--- config.mk ---
export PLATFORM = ihp-sg13g2
export DESIGN_NAME = eth_rx_deframer
export DESIGN_NICKNAME = d
export VERILOG_FILES = /design/src/rtl/eth_pkg.sv /design/src/rtl/eth_sat_counter.sv /design/src/rtl/eth_rx_deframer.sv
export SDC_FILE = /design/constraint.sdc
export NUM_CORES = 1
export LEC_CHECK = 0
export ABC_AREA = 1
export BUFFER_PORTS_ARGS = -buffer_cell sg13g2_buf_4
export CORE_MARGIN = 25
export CORE_UTILIZATION = 55
export CTS_CLUSTER_DIAMETER = 100
export DETAILED_ROUTE_END_ITERATION = 8
export MAX_ROUTING_LAYER = Metal4
export PLACE_DENSITY = 0.78
export SLEW_MARGIN = 20
export SYNTH_ARGS = -nofsm -noshare
export SYNTH_HDL_FRONTEND = slang
export SYNTH_HIERARCHICAL = 1
export SYNTH_SLANG_ARGS = --single-unit
--- constraint.sdc ---
create_clock -name clk -period 2.1 [get_ports clk]
set_clock_uncertainty 0.2 [all_clocks]
set_input_delay 0.105 -clock clk [delete_from_list [all_inputs] [get_ports clk]]
set_output_delay 0.105 -clock clk [all_outputs]
set_load 0.1 [all_outputs]
--- src/rtl/eth_pkg.sv ---
// Shared constants and state encoding for the Ethernet receive front end.
package eth_pkg;

    localparam logic [7:0] ETH_PREAMBLE_BYTE = 8'h55;
    localparam logic [7:0] ETH_SFD           = 8'hD5;
    localparam int         ETH_STATE_W       = 3;

    typedef enum logic [ETH_STATE_W-1:0] {
        ST_IDLE     = 3'd0,
        ST_PREAMBLE = 3'd1,
        ST_DATA     = 3'd2,
        ST_DROP     = 3'd3
    } eth_rx_state_t;

endpackage

--- src/rtl/eth_sat_counter.sv ---
// Saturating up-counter; sticks at all-ones.
module eth_sat_counter #(
    parameter int WIDTH = 16
) (
    input  logic             clk,
    input  logic             rst,
    input  logic             inc,
    output logic [WIDTH-1:0] count
);

    always_ff @(posedge clk or posedge rst) begin
        if (rst) begin
            count <= '0;
        end else if (inc && (count != '1)) begin
            count <= count + 1'b1;
        end
    end

endmodule

--- src/rtl/eth_rx_deframer.sv ---
// Strips preamble/SFD from the GMII receive stream and re-times DA..FCS into the
// udp_rx first/last stream through a one-byte hold register, flagging bad frames.
//
// state       | meaning
// ST_IDLE     | waiting for dv with a preamble byte
// ST_PREAMBLE | counting 0x55 bytes, waiting for SFD
// ST_DATA     | frame body; hold register delays each byte by one clock
// ST_DROP     | discarding the rest of a burst until dv falls
module eth_rx_deframer
    import eth_pkg::*;
#(
    parameter int PREAMBLE_MIN  = 2,
    parameter int MIN_FRAME_LEN = 64,
    parameter int MAX_FRAME_LEN = 1522
) (
    input  logic        clk,
    input  logic        rst,
    input  logic [7:0]  gmii_rxd,
    input  logic        gmii_rx_dv,
    input  logic        gmii_rx_er,
    output logic [7:0]  udp_rx,
    output logic        udp_rx_valid,
    output logic        udp_rx_first,
    output logic        udp_rx_last,
    output logic        frame_abort,
    output logic [15:0] good_frames,
    output logic [15:0] bad_frames
);

    localparam logic [2:0]  PRE_MIN = 3'(PREAMBLE_MIN);
    localparam logic [15:0] MIN_LEN = 16'(MIN_FRAME_LEN);
    localparam logic [15:0] MAX_LEN = 16'(MAX_FRAME_LEN);

    eth_rx_state_t state;
    logic [2:0]    pcnt;
    logic [15:0]   len;
    logic [7:0]    hold;
    logic          hold_first;
    logic          hold_vld;
    logic          good_end;

    always_ff @(posedge clk or posedge rst) begin
        if (rst) begin
            state        <= ST_IDLE;
            pcnt         <= '0;
            len          <= '0;
            hold         <= '0;
            hold_first   <= 1'b0;
            hold_vld     <= 1'b0;
            good_end     <= 1'b0;
            udp_rx       <= '0;
            udp_rx_valid <= 1'b0;
            udp_rx_first <= 1'b0;
            udp_rx_last  <= 1'b0;
            frame_abort  <= 1'b0;
        end else begin
            udp_rx_valid <= 1'b0;
            udp_rx_first <= 1'b0;
            udp_rx_last  <= 1'b0;
            frame_abort  <= 1'b0;
            good_end     <= 1'b0;
            case (state)
                ST_IDLE: begin
                    if (gmii_rx_dv) begin
                        if (gmii_rxd == ETH_PREAMBLE_BYTE) begin
                            state <= ST_PREAMBLE;
                            pcnt  <= 3'd1;
                        end else begin
                            state <= ST_DROP;
                        end
                    end
                end
                ST_PREAMBLE: begin
                    if (!gmii_rx_dv) begin
                        state <= ST_IDLE;
                    end else if (gmii_rx_er) begin
                        state <= ST_DROP;
                    end else if (gmii_rxd == ETH_PREAMBLE_BYTE) begin
                        if (pcnt != 3'd7) pcnt <= pcnt + 3'd1;
                    end else if ((gmii_rxd == ETH_SFD) && (pcnt >= PRE_MIN)) begin
                        state    <= ST_DATA;
                        len      <= '0;
                        hold_vld <= 1'b0;
                    end else begin
                        state <= ST_DROP;
                    end
                end
                ST_DATA: begin
                    if (!gmii_rx_dv) begin
                        // Normal end: flush the held byte as last; short or empty frames abort.
                        if (hold_vld) begin
                            udp_rx       <= hold;
                            udp_rx_valid <= 1'b1;
                            udp_rx_first <= hold_first;
                            udp_rx_last  <= 1'b1;
                        end
                        if (len < MIN_LEN) frame_abort <= 1'b1;
                        else               good_end    <= 1'b1;
                        hold_vld <= 1'b0;
                        state    <= ST_IDLE;
                    end else if (gmii_rx_er || (len >= MAX_LEN)) begin
                        if (hold_vld) begin
                            udp_rx       <= hold;
                            udp_rx_valid <= 1'b1;
                            udp_rx_first <= hold_first;
                            udp_rx_last  <= 1'b1;
                        end
                        frame_abort <= 1'b1;
                        hold_vld    <= 1'b0;
                        state       <= ST_DROP;
                    end else begin
                        if (hold_vld) begin
                            udp_rx       <= hold;
                            udp_rx_valid <= 1'b1;
                            udp_rx_first <= hold_first;
                        end
                        hold       <= gmii_rxd;
                        hold_first <= (len == 16'd0);
                        hold_vld   <= 1'b1;
                        len        <= len + 16'd1;
                    end
                end
                ST_DROP: begin
                    if (!gmii_rx_dv) state <= ST_IDLE;
                end
                default: state <= ST_IDLE;
            endcase
        end
    end

    eth_sat_counter #(.WIDTH(16)) u_good_cnt (
        .clk   (clk),
        .rst   (rst),
        .inc   (good_end),
        .count (good_frames)
    );

    eth_sat_counter #(.WIDTH(16)) u_bad_cnt (
        .clk   (clk),
        .rst   (rst),
        .inc   (frame_abort),
        .count (bad_frames)
    );

endmodule

==> flow_metrics.py, run 1 <==
metrics = {
    "run_status": {
        "outcome": "finished with violations",
        "violations": "fanout limit",
    },
    "final_layout": {
        "finalInstanceArea_um2": 8780,
        "layout_commonest_cell": "nand2_1",
        "nets": 581,
        "drive_gt1_frac": 0.222,
        "diodes": 0,
        "fillCellCount": 568,
        "syn_to_final_growth_pct": 22.1,
        "final_cell_mix": "nand2_1, dfrbpq_1, buf_4",
    },
    "detailed_routing": {
        "first_iter_violations": 159,
        "drc": 0,
        "vias": 3183,
        "wl_per_cell_um": 21.3,
        "wl_mm": 12.4,
        "first_pass_iters": 4,
        "ant_nets": 0,
        "post_drt_via_cell_ratio": 5.47,
    },
    "floorplan": {
        "dieHeight_um": 164,
        "die-area_um2": 27000,
        "core_um2": 12500,
        "n_tap_cell": 0,
        "rows": 29,
        "initial_core_util": 0.576,
        "die_w_um": 164,
        "io_pins": 56,
    },
    "timing": {
        "maxSlewHeadroom": 0.902,
        "rsz0062_at_grt": "no",
        "setup_tns_ns": 0,
        "drv_fanout": 1,
        "setup_violations": 0,
        "finalMaxSlewViolations": 0,
        "max_freq_mhz": 518,
        "fin_crit_sh": 0.920,
        "fin_crit_ns": 1.93,
        "tightest_slew_ns": 0.246,
        "finalHoldViolCount": 0,
    },
    "setup_path": {
        "arrival_ns": 1.95,
        "path_max_fanout": 8,
        "slowest_stage": "dfrbpq_2",
        "reg2reg_depth": 11,
        "cp.required_ns": 2.12,
        "cp-end-kind": "flop",
        "cp_cell_sequence": "nand2_2 > nor3_2 > nand4_1 > nor3_2 > nand3_1 > nor3_2 > nand3_1 > buf_1 > buf_1 > nand3_1 > nand2_1",
        "cp-start-kind": "flop",
        "critPathMaxStageDelay_ns": 0.22,
        "crit_type": "reg2reg",
    },
    "clocking": {
        "cts_tree": "done",
        "clock_sinks": 76,
        "worstSkewPairLatency_ns": 0.33,
        "cts_resized": 0,
        "post-cts-setup-buffers": 0,
        "cts.htree.levels": 4,
        "root_buffer": "buf_4",
        "path_clk_slew_ns": 0.03,
        "hold_buffers": 12,
        "cts_made_buffers": 17,
        "clock_path_buffers": 2,
    },
    "global_routing": {
        "antenna_found_initial": 0,
        "overflow": 0,
        "gr-usage-all-layers": 0.0911,
        "grt_pass1_wl_mm": 20.7,
        "grt_max_degree": 17,
        "grt_pass1_vias": 3339,
    },
    "yosys": {
        "syn_inst": 460,
        "synth_seq_cells": 76,
        "synthFlopType": "dfrbpq_1",
        "ys_types": 25,
        "yosys_warnings": 5,
        "synth-seq-area-share": 0.518,
        "syn-cell-area_um2": 7190,
        "synth_nets": 472,
        "syn_avg_cell_area_um2": 15.6,
    },
    "pwr": {
        "power_leakage_nw": 294,
        "pwr-share-seq": 0.548,
        "p_int_mw": 2.99,
        "finalPower_mw": 4.01,
        "p_sw_mw": 1.02,
        "vdd.ir_drop.worst_mv": 6.57,
        "p_clk_frac": 0.259,
        "p_sw_frac": 0.254,
        "p_per_area_nw_per_um2": 456,
        "pwr-share-comb": 0.193,
    },
    "placement": {
        "dpl.hpwl_mm": 9.49,
        "routabilityCongestion": 0.650,
        "port_buffers": 55,
        "place_area_um2": 8090,
    },
    "min_path": {
        "min_path_type": "reg2reg",
        "hold_depth": 1,
    },
    "run": {
        "drv_cap": 0,
    },
}
path summary, 6_finish.rpt:
| check | slack (ns) | endpoint | from |
|---|---|---|---|
| worst min-delay path | 0.09 | udp_rx_first$_DFF_PP0_ | hold_first$_DFFE_PP0P_ |
| worst max-delay path | 0.17 | u_good_cnt/count[2]$_DFFE_PP0P_ | u_good_cnt/count[0]$_DFFE_PP0P_ |
| min in group asynchronous | 0.20 | u_good_cnt/count[5]$_DFFE_PP0P_ | rst |
| worst min register to register | 0.09 | udp_rx_first$_DFF_PP0_ | hold_first$_DFFE_PP0P_ |
| max in group asynchronous | 0.89 | hold[7]$_DFFE_PP0P_ | rst |
| worst max register to register | 0.17 | u_good_cnt/count[2]$_DFFE_PP0P_ | u_good_cnt/count[0]$_DFFE_PP0P_ |
kinds of logic after synthesis:
kind of cell	Yosys count	synth area share
AND/OR/NAND/NOR	250	0.304
AO/OA/AOI/OAI	44	0.0555
flip-flops	76	0.518
multiplexers	5	0.0126
XOR/XNOR	21	0.0424
buffers and inverters	64	0.0674
sequential cells by signal, indices dropped and copies added, names as in the netlist, 2 cells and up:
signal	cells
hold	8
len	16
pcnt	3
state	2
u_bad_cnt/count	16
u_good_cnt/count	16
udp_rx	8
through the flow:
| step | hold WS (ns) | util | setup WS (ns) | std cells |
|---|---|---|---|---|
| 6_report | 0.0852 | 0.704 | 0.169 | 582 |
| 5_1_grt | 0.101 | 0.704 | 0.00587 | 582 |
| 4_1_cts | 0.0902 | 0.704 | 0.193 | 582 |
| 3_5_place_dp | 0.0787 | 0.649 | 0.201 | 538 |
| 3_3_place_gp | 0.0673 | 0.649 | 0.249 | 538 |
| 2_1_floorplan | 0.0150 | - | -0.0151 | 460 |
power groups by stage:
stage | Combinational [mW] | Clock [mW] | Sequential (mW)
finish | 0.774 | 1.04 | 2.19
global route | 0.823 | 1.12 | 2.20
CTS | 0.775 | 1.06 | 2.19
detailed placement | 0.760 | 0 | 2.21
global placement | 0.740 | 0 | 2.21
floorplan | 0.312 | 0 | 2.46
layout make-up:
class,instances,area [µm²],share of cell area
timing repair buffer,103,1280,0.146
clock inverter,4,21.8,0.00248
multi-input combinational,320,2980,0.340
sequential,76,3740,0.427
inverter,51,278,0.0316
clock buffer,28,472,0.0537
cells in the mapped netlist (3+ instances only):
library cell | n | area (µm²)
nor2b_1 | 18 | 163
dfrbpq_1 | 76 | 3720
nor3_1 | 7 | 63.5
o21ai_1 | 28 | 254
nor2_1 | 21 | 152
nor2_2 | 5 | 54.4
buf_2 | 4 | 36.3
nand2b_1 | 7 | 63.5
xor2_1 | 9 | 131
mux2_1 | 5 | 90.7
nand3_1 | 56 | 508
nand2_2 | 28 | 305
nand2_1 | 93 | 675
buf_8 | 6 | 142
and2_1 | 3 | 27.2
inv_1 | 51 | 278
xnor2_1 | 12 | 174
nor3_2 | 7 | 114
a21oi_1 | 16 | 145
critical path: cells and delay by family (launching register included):
kind / cells / cell delay [ns]
DFF: 1 / 0.22
buffers and inverters: 2 / 0.31
and+or+nand+nor: 9 / 1.08
per-layer routing:
| layer | vias to the layer above | routed length, µm | global-route usage |
|---|---|---|---|
| Metal1 | 1763 | - | - |
| Metal4 | 0 | 96 | 0 |
| Metal3 | 32 | 5280 | 0.102 |
| Metal5 | - | 0 | - |
| Metal2 | 1388 | 7010 | 0.168 |
Power figures use the tool's default switching activity.
==> run 2, diff against run 1 <==
CORE_UTILIZATION = 52   (was 55)
SYNTH_HIERARCHICAL = not set   (was 1)
clock period = 1.7 ns   (was 2.1 ns; I/O delays follow)
==> flow_metrics.py, run 2 <==
metrics = {
    "yosys": {
        "netlist.area_leader.share": 0.540,
        "synth_seq_cells": 76,
        "synth_comb_area_leader": "simple AND/OR/NAND/NOR gates",
        "ys_types": 25,
        "yosys_warnings": 1,
        "syn-cell-area_um2": 6900,
        "syn_avg_cell_area_um2": 15.9,
        "synthFlopType": "dfrbpq_1",
        "synth.area.top_cells": "dfrbpq_1, nand2_2, nand3_1, nand2_1, inv_1",
        "synth_nets": 446,
        "yosysTopAreaCell": "dfrbpq_1",
        "synth-seq-area-share": 0.540,
        "syn_inst": 434,
        "synth-simple-area-share": 0.271,
        "synthMuxAreaShare": 0.0184,
        "synthTopCellsByCount": "dfrbpq_1, inv_1, nand2_1, nor2_1, nand3_1",
        "synth-xor-area-share": 0.0316,
        "synth_compound_area_frac": 0.0731,
        "yosysMostFrequentCell": "dfrbpq_1",
    },
    "setup_path": {
        "reg2reg_depth": 12,
        "arrival_ns": 1.67,
        "cp-end-kind": "flop",
        "regToRegStartpoint": "u_good_cnt.count[1]$_DFFE_PP0P_",
        "path_max_fanout": 8,
        "r2r_end": "u_good_cnt.count[0]$_DFFE_PP0P_",
        "crit_type": "reg2reg",
        "cp.required_ns": 1.72,
        "rrSetupSlack_ns": 0.05,
        "cp-start-kind": "flop",
    },
    "floorplan": {
        "dieHeight_um": 165,
        "initial_core_util": 0.530,
        "core_um2": 13000,
        "die-area_um2": 27300,
        "io_pins": 56,
        "rows": 30,
        "die_w_um": 165,
        "n_tap_cell": 0,
    },
    "placement": {
        "place_area_um2": 8040,
        "routabilityCongestion": 0.617,
        "port_buffers": 55,
        "dpl.hpwl_mm": 9.36,
    },
    "final_layout": {
        "syn_to_final_growth_pct": 27.7,
        "diodes": 0,
        "reg_top3": "len (16), u_bad_cnt.count (16), u_good_cnt.count (16)",
        "final_core_util": 0.678,
        "register_area_um2": 3730,
        "multi_input_area_um2": 2780,
        "drive_gt1_frac": 0.247,
        "final_cell_mix": "dfrbpq_1, inv_1, buf_4, buf_1, nand2_2",
        "layout_commonest_cell": "dfrbpq_1",
        "fillCellCount": 603,
        "nets": 589,
        "finalInstanceArea_um2": 8810,
    },
    "timing": {
        "hold_slack_ns": 0.0770,
        "max_freq_mhz": 604,
        "maxSlewHeadroom": 0.901,
        "finalMaxSlewViolations": 0,
        "drv_fanout": 1,
        "finalHoldViolCount": 0,
        "fin_crit_ns": 1.65,
        "tightest_slew_ns": 0.249,
        "fin_crit_sh": 0.973,
        "setup_violations": 0,
        "setup_tns_ns": 0,
        "rsz0062_at_grt": "yes",
    },
    "clocking": {
        "clock_sinks": 76,
        "path_clk_slew_ns": 0.03,
        "worstSkewPairLatency_ns": 0.33,
        "root_buffer": "buf_4",
        "cts_made_buffers": 17,
        "cts.htree.levels": 4,
        "cts_tree": "done",
        "clock_path_buffers": 2,
    },
    "pwr": {
        "power_leakage_nw": 328,
        "vdd.ir_drop.worst_mv": 9.41,
        "p_sw_mw": 1.74,
        "p_clk_frac": 0.200,
        "pwr-share-comb": 0.285,
        "p_int_mw": 4.16,
        "p_sw_frac": 0.295,
        "p_per_area_nw_per_um2": 669,
        "pwr-share-seq": 0.515,
    },
    "detailed_routing": {
        "wl_mm": 12.5,
        "wl_per_cell_um": 21.6,
        "first_iter_violations": 148,
        "vias": 3243,
        "post_drt_via_cell_ratio": 5.60,
        "first_pass_iters": 4,
        "ant_nets": 0,
        "drc": 0,
    },
    "global_routing": {
        "overflow": 0,
        "antenna_found_initial": 0,
        "grt_max_degree": 17,
        "grt_pass1_wl_mm": 19.6,
        "grt_pass1_vias": 3188,
        "gr-usage-all-layers": 0.0878,
    },
    "run_status": {
        "violations": "fanout limit",
        "outcome": "finished with violations",
    },
    "min_path": {
        "hp-start": "len[13]$_DFFE_PP0P_",
        "hold_depth": 2,
        "holdPathEnd": "len[13]$_DFFE_PP0P_",
        "min_path_type": "reg2reg",
    },
    "run": {
        "drv_cap": 0,
    },
}
run 2: cell types whose count changed after synthesis, sizes merged, moves of 5 or more:
cell / before / now
nand2: 121 / 84
a21oi: 16 / 32
nor2: 26 / 42
nand3: 56 / 41
nor2b: 19 / 10
inv: 51 / 59
o21ai: 28 / 21
nor3: 14 / 19
run 2: layout make-up:
class / count / share of cell area
sequential: 76 / 0.423
timing repair buffer: 135 / 0.178
clock buffer: 17 / 0.0445
clock inverter: 4 / 0.00247
multi-input combinational: 288 / 0.315
inverter: 59 / 0.0373
run 2: cells by family after synthesis:
kind of cell           Yosys count
XOR/XNOR                        15
AO/OA/AOI/OAI                   55
AND/OR/NAND/NOR                211
buffers and inverters           70
flip-flops                      76
multiplexers                     7
run 2: timing repair:
action / 4_1_cts / 5_1_grt
setup buffers: 0 / 13
hold buffers: 11 / 0
gates resized for setup: 0 / 24
setup endpoints to repair: 0 / 30
hold endpoints to repair: 30 / 0
run 2: power by group through the flow:
stage               clock, mW  combinational, mW  sequential, mW
CTS                      1.20               1.67            3.04
global route             1.28               1.80            3.07
detailed placement          0               1.66            3.06
global placement            0               1.62            3.06
floorplan                   0              0.556            3.67
finish                   1.18               1.68            3.04
run 2: layer usage:
layer | wire length, µm | GRT usage | vias to the layer above
Metal3 | 5260 | 0.0956 | 69
Metal5 | 0 | - | -
Metal2 | 6960 | 0.164 | 1423
Metal1 | - | - | 1751
Metal4 | 314 | 0.000846 | 0
run 2: per-stage QoR:
step	setup WS [ns]	cells	power, mW
finish	0.0453	579	5.90
detailed placement	0.0217	535	4.72
global route	-0.106	579	6.15
floorplan	-0.518	434	4.23
global placement	0.0989	535	4.68
CTS	0.00238	567	5.91
run 2: worst max path at each step:
stage / endpoint / from / depth (start not counted)
after floorplan: u_good_cnt.count[5]$_DFFE_PP0P_ / u_good_cnt.count[0]$_DFFE_PP0P_ / 12
after global placement: u_bad_cnt.count[2]$_DFFE_PP0P_ / u_bad_cnt.count[3]$_DFFE_PP0P_ / 11
after detailed placement: u_good_cnt.count[0]$_DFFE_PP0P_ / u_good_cnt.count[1]$_DFFE_PP0P_ / 10
after CTS: u_good_cnt.count[0]$_DFFE_PP0P_ / u_good_cnt.count[1]$_DFFE_PP0P_ / 10
after global routing: u_good_cnt.count[11]$_DFFE_PP0P_ / u_good_cnt.count[1]$_DFFE_PP0P_ / 12
final: u_good_cnt.count[0]$_DFFE_PP0P_ / u_good_cnt.count[1]$_DFFE_PP0P_ / 12
run 2: critical path, cell delays in order (launching register included):
cell	delay, ns
dfrbpq_2	0.19
nand2_2	0.07
nor3_2	0.09
nand4_1	0.16
nor3_2	0.11
nand3_1	0.13
nor3_2	0.11
nand3_1	0.11
buf_4	0.11
nand2_2	0.07
buf_8	0.12
nand2_2	0.05
nand2_2	0.03
==> run 3, diff against run 2 <==
SYNTH_HIERARCHICAL = 1   (was not set)
clock period = 1.5 ns   (was 1.7 ns; I/O delays follow)
==> flow_metrics.py, run 3 (synthesis results as in run 1) <==
metrics = {
    "run_status": {
        "outcome": "finished with violations",
        "violations": "fanout limit, setup timing",
    },
    "pwr": {
        "vdd.ir_drop.worst_mv": 15.0,
        "finalPower_mw": 5.76,
        "power_leakage_nw": 318,
        "p_per_area_nw_per_um2": 616,
    },
    "clocking": {
        "root_buffer": "buf_4",
        "path_clk_slew_ns": 0.03,
        "cts_tree": "done",
        "cts_made_buffers": 17,
        "clock_path_buffers": 2,
        "cts.htree.levels": 4,
        "worstSkewPairLatency_ns": 0.33,
        "clock_sinks": 76,
    },
    "final_layout": {
        "reg_top3": "len (16), u_bad_cnt/count (16), u_good_cnt/count (16)",
        "final_core_util": 0.704,
        "fillCellCount": 601,
        "final_cell_mix": "nand2_1, buf_1, dfrbpq_1",
        "drive_gt1_frac": 0.265,
        "diodes": 0,
        "layout_commonest_cell": "nand2_1",
        "syn_to_final_growth_pct": 30.1,
        "nets": 633,
        "fin_cells": 633,
    },
    "setup_path": {
        "arrival_ns": 1.72,
        "cp-end-kind": "flop",
        "cp.required_ns": 1.51,
        "reg2reg_depth": 12,
        "critPathMaxStageDelay_ns": 0.19,
        "rrSetupSlack_ns": -0.21,
        "regToRegStartpoint": "u_bad_cnt/count[1]$_DFFE_PP0P_",
        "cp_cell_sequence": "nand2_2 > nor3_2 > nand4_1 > buf_2 > nor3_2 > nand3_1 > nor3_2 > nand3_1 > nand2_2 > buf_8 > nand2_2 > nand2_2",
        "cpMostUsedCell": "nand2_2",
        "slowest_stage": "dfrbpq_2",
        "path_max_fanout": 8,
        "r2r_end": "u_bad_cnt/count[4]$_DFFE_PP0P_",
        "cp-start-kind": "flop",
        "crit_type": "reg2reg",
    },
    "timing": {
        "max_freq_mhz": 586,
        "fin_crit_ns": 1.71,
        "setup_tns_ns": -3.62,
        "tightest_slew_ns": 0.227,
        "finalMaxSlewViolations": 0,
        "drv_fanout": 1,
        "fin_ws_ns": -0.205,
        "fin_crit_sh": 1.14,
        "rsz0062_at_grt": "yes",
        "setup_violations": 30,
        "finalHoldViolCount": 0,
        "maxSlewHeadroom": 0.909,
    },
    "placement": {
        "dpl.hpwl_mm": 9.97,
        "routabilityCongestion": 0.650,
        "placedCellCount": 571,
        "port_buffers": 55,
    },
    "global_routing": {
        "grt_pass1_wl_mm": 22.4,
        "antenna_found_initial": 0,
        "gr-usage-all-layers": 0.0941,
        "overflow": 0,
        "grt_max_degree": 17,
        "grt_pass1_vias": 3556,
    },
    "floorplan": {
        "n_tap_cell": 0,
        "core_um2": 13300,
        "die-area_um2": 28100,
        "rows": 30,
        "io_pins": 56,
        "initial_core_util": 0.541,
        "dieHeight_um": 168,
        "die_w_um": 168,
    },
    "detailed_routing": {
        "drc": 0,
        "ant_nets": 0,
        "first_iter_violations": 244,
        "wl_per_cell_um": 21.5,
        "first_pass_iters": 4,
        "wl_mm": 13.6,
        "vias": 3454,
        "post_drt_via_cell_ratio": 5.46,
    },
    "min_path": {
        "min_path_type": "in2reg",
        "hold_depth": 8,
        "hp-start": "gmii_rx_er",
        "holdPathEnd": "len[7]$_DFFE_PP0P_",
    },
    "run": {
        "drv_cap": 0,
    },
}
## run 3: worst max-delay path: cells and delay by family (launching register included)
family        cells  cell delay (ns)
flops             1             0.19
simple gates     10             0.96
buf+inv           2             0.23
## run 3: worst max path at each step
stage	startpoint	end	slack, ns	cells after the start
final	u_bad_cnt/count[1]$_DFFE_PP0P_	u_bad_cnt/count[4]$_DFFE_PP0P_	-0.21	12
after global routing	u_bad_cnt/count[1]$_DFFE_PP0P_	u_bad_cnt/count[0]$_DFFE_PP0P_	-0.31	12
after CTS	u_good_cnt/count[1]$_DFFE_PP0P_	u_good_cnt/count[4]$_DFFE_PP0P_	-0.09	11
after detailed placement	u_good_cnt/count[2]$_DFFE_PP0P_	u_good_cnt/count[4]$_DFFE_PP0P_	-0.11	11
after global placement	u_good_cnt/count[2]$_DFFE_PP0P_	u_good_cnt/count[8]$_DFFE_PP0P_	-0.08	11
after floorplan	u_bad_cnt/count[1]$_DFFE_PP0P_	u_bad_cnt/count[12]$_DFFE_PP0P_	-0.62	11
## run 3: where the power goes
| group | total [mW] | internal [mW] | switching, mW |
|---|---|---|---|
| clock | 1.44 | 0.886 | 0.549 |
| combinational | 1.30 | 0.445 | 0.853 |
| sequential | 3.03 | 2.95 | 0.0770 |
## run 3: repair_timing
action,CTS,global route
hold endpoints to repair,35,1
setup endpoints to repair,32,57
resized for setup,12,23
pin swaps,5,12
hold buffers,12,1
gates cloned,0,0
setup buffers,13,9
## run 3: area by class of cell
cell class | instances | area (µm²) | share of cell area
Inverter | 51 | 281 | 0.0301
Sequential cell | 76 | 3750 | 0.401
Multi-Input combinational cell | 320 | 3040 | 0.325
Timing Repair Buffer | 155 | 1800 | 0.192
Clock buffer | 27 | 464 | 0.0497
Clock inverter | 4 | 21.8 | 0.00233
## run 3: stage by stage
step	cell area, µm²	hold WS (ns)	setup slack, ns
after floorplan	7210	-0.0150	-0.615
after global placement	8380	0.0528	-0.0832
after detailed placement	8380	0.0553	-0.107
after CTS	9210	0.0595	-0.0907
after global routing	9360	0.0709	-0.314
final	9360	0.0742	-0.205
## run 3: routing by layer
metal,wire [µm],GRT usage,share of wire
Metal4,406,0,0.030
Metal3,5460,0.100,0.40
Metal5,0,-,0
Metal2,7740,0.180,0.57
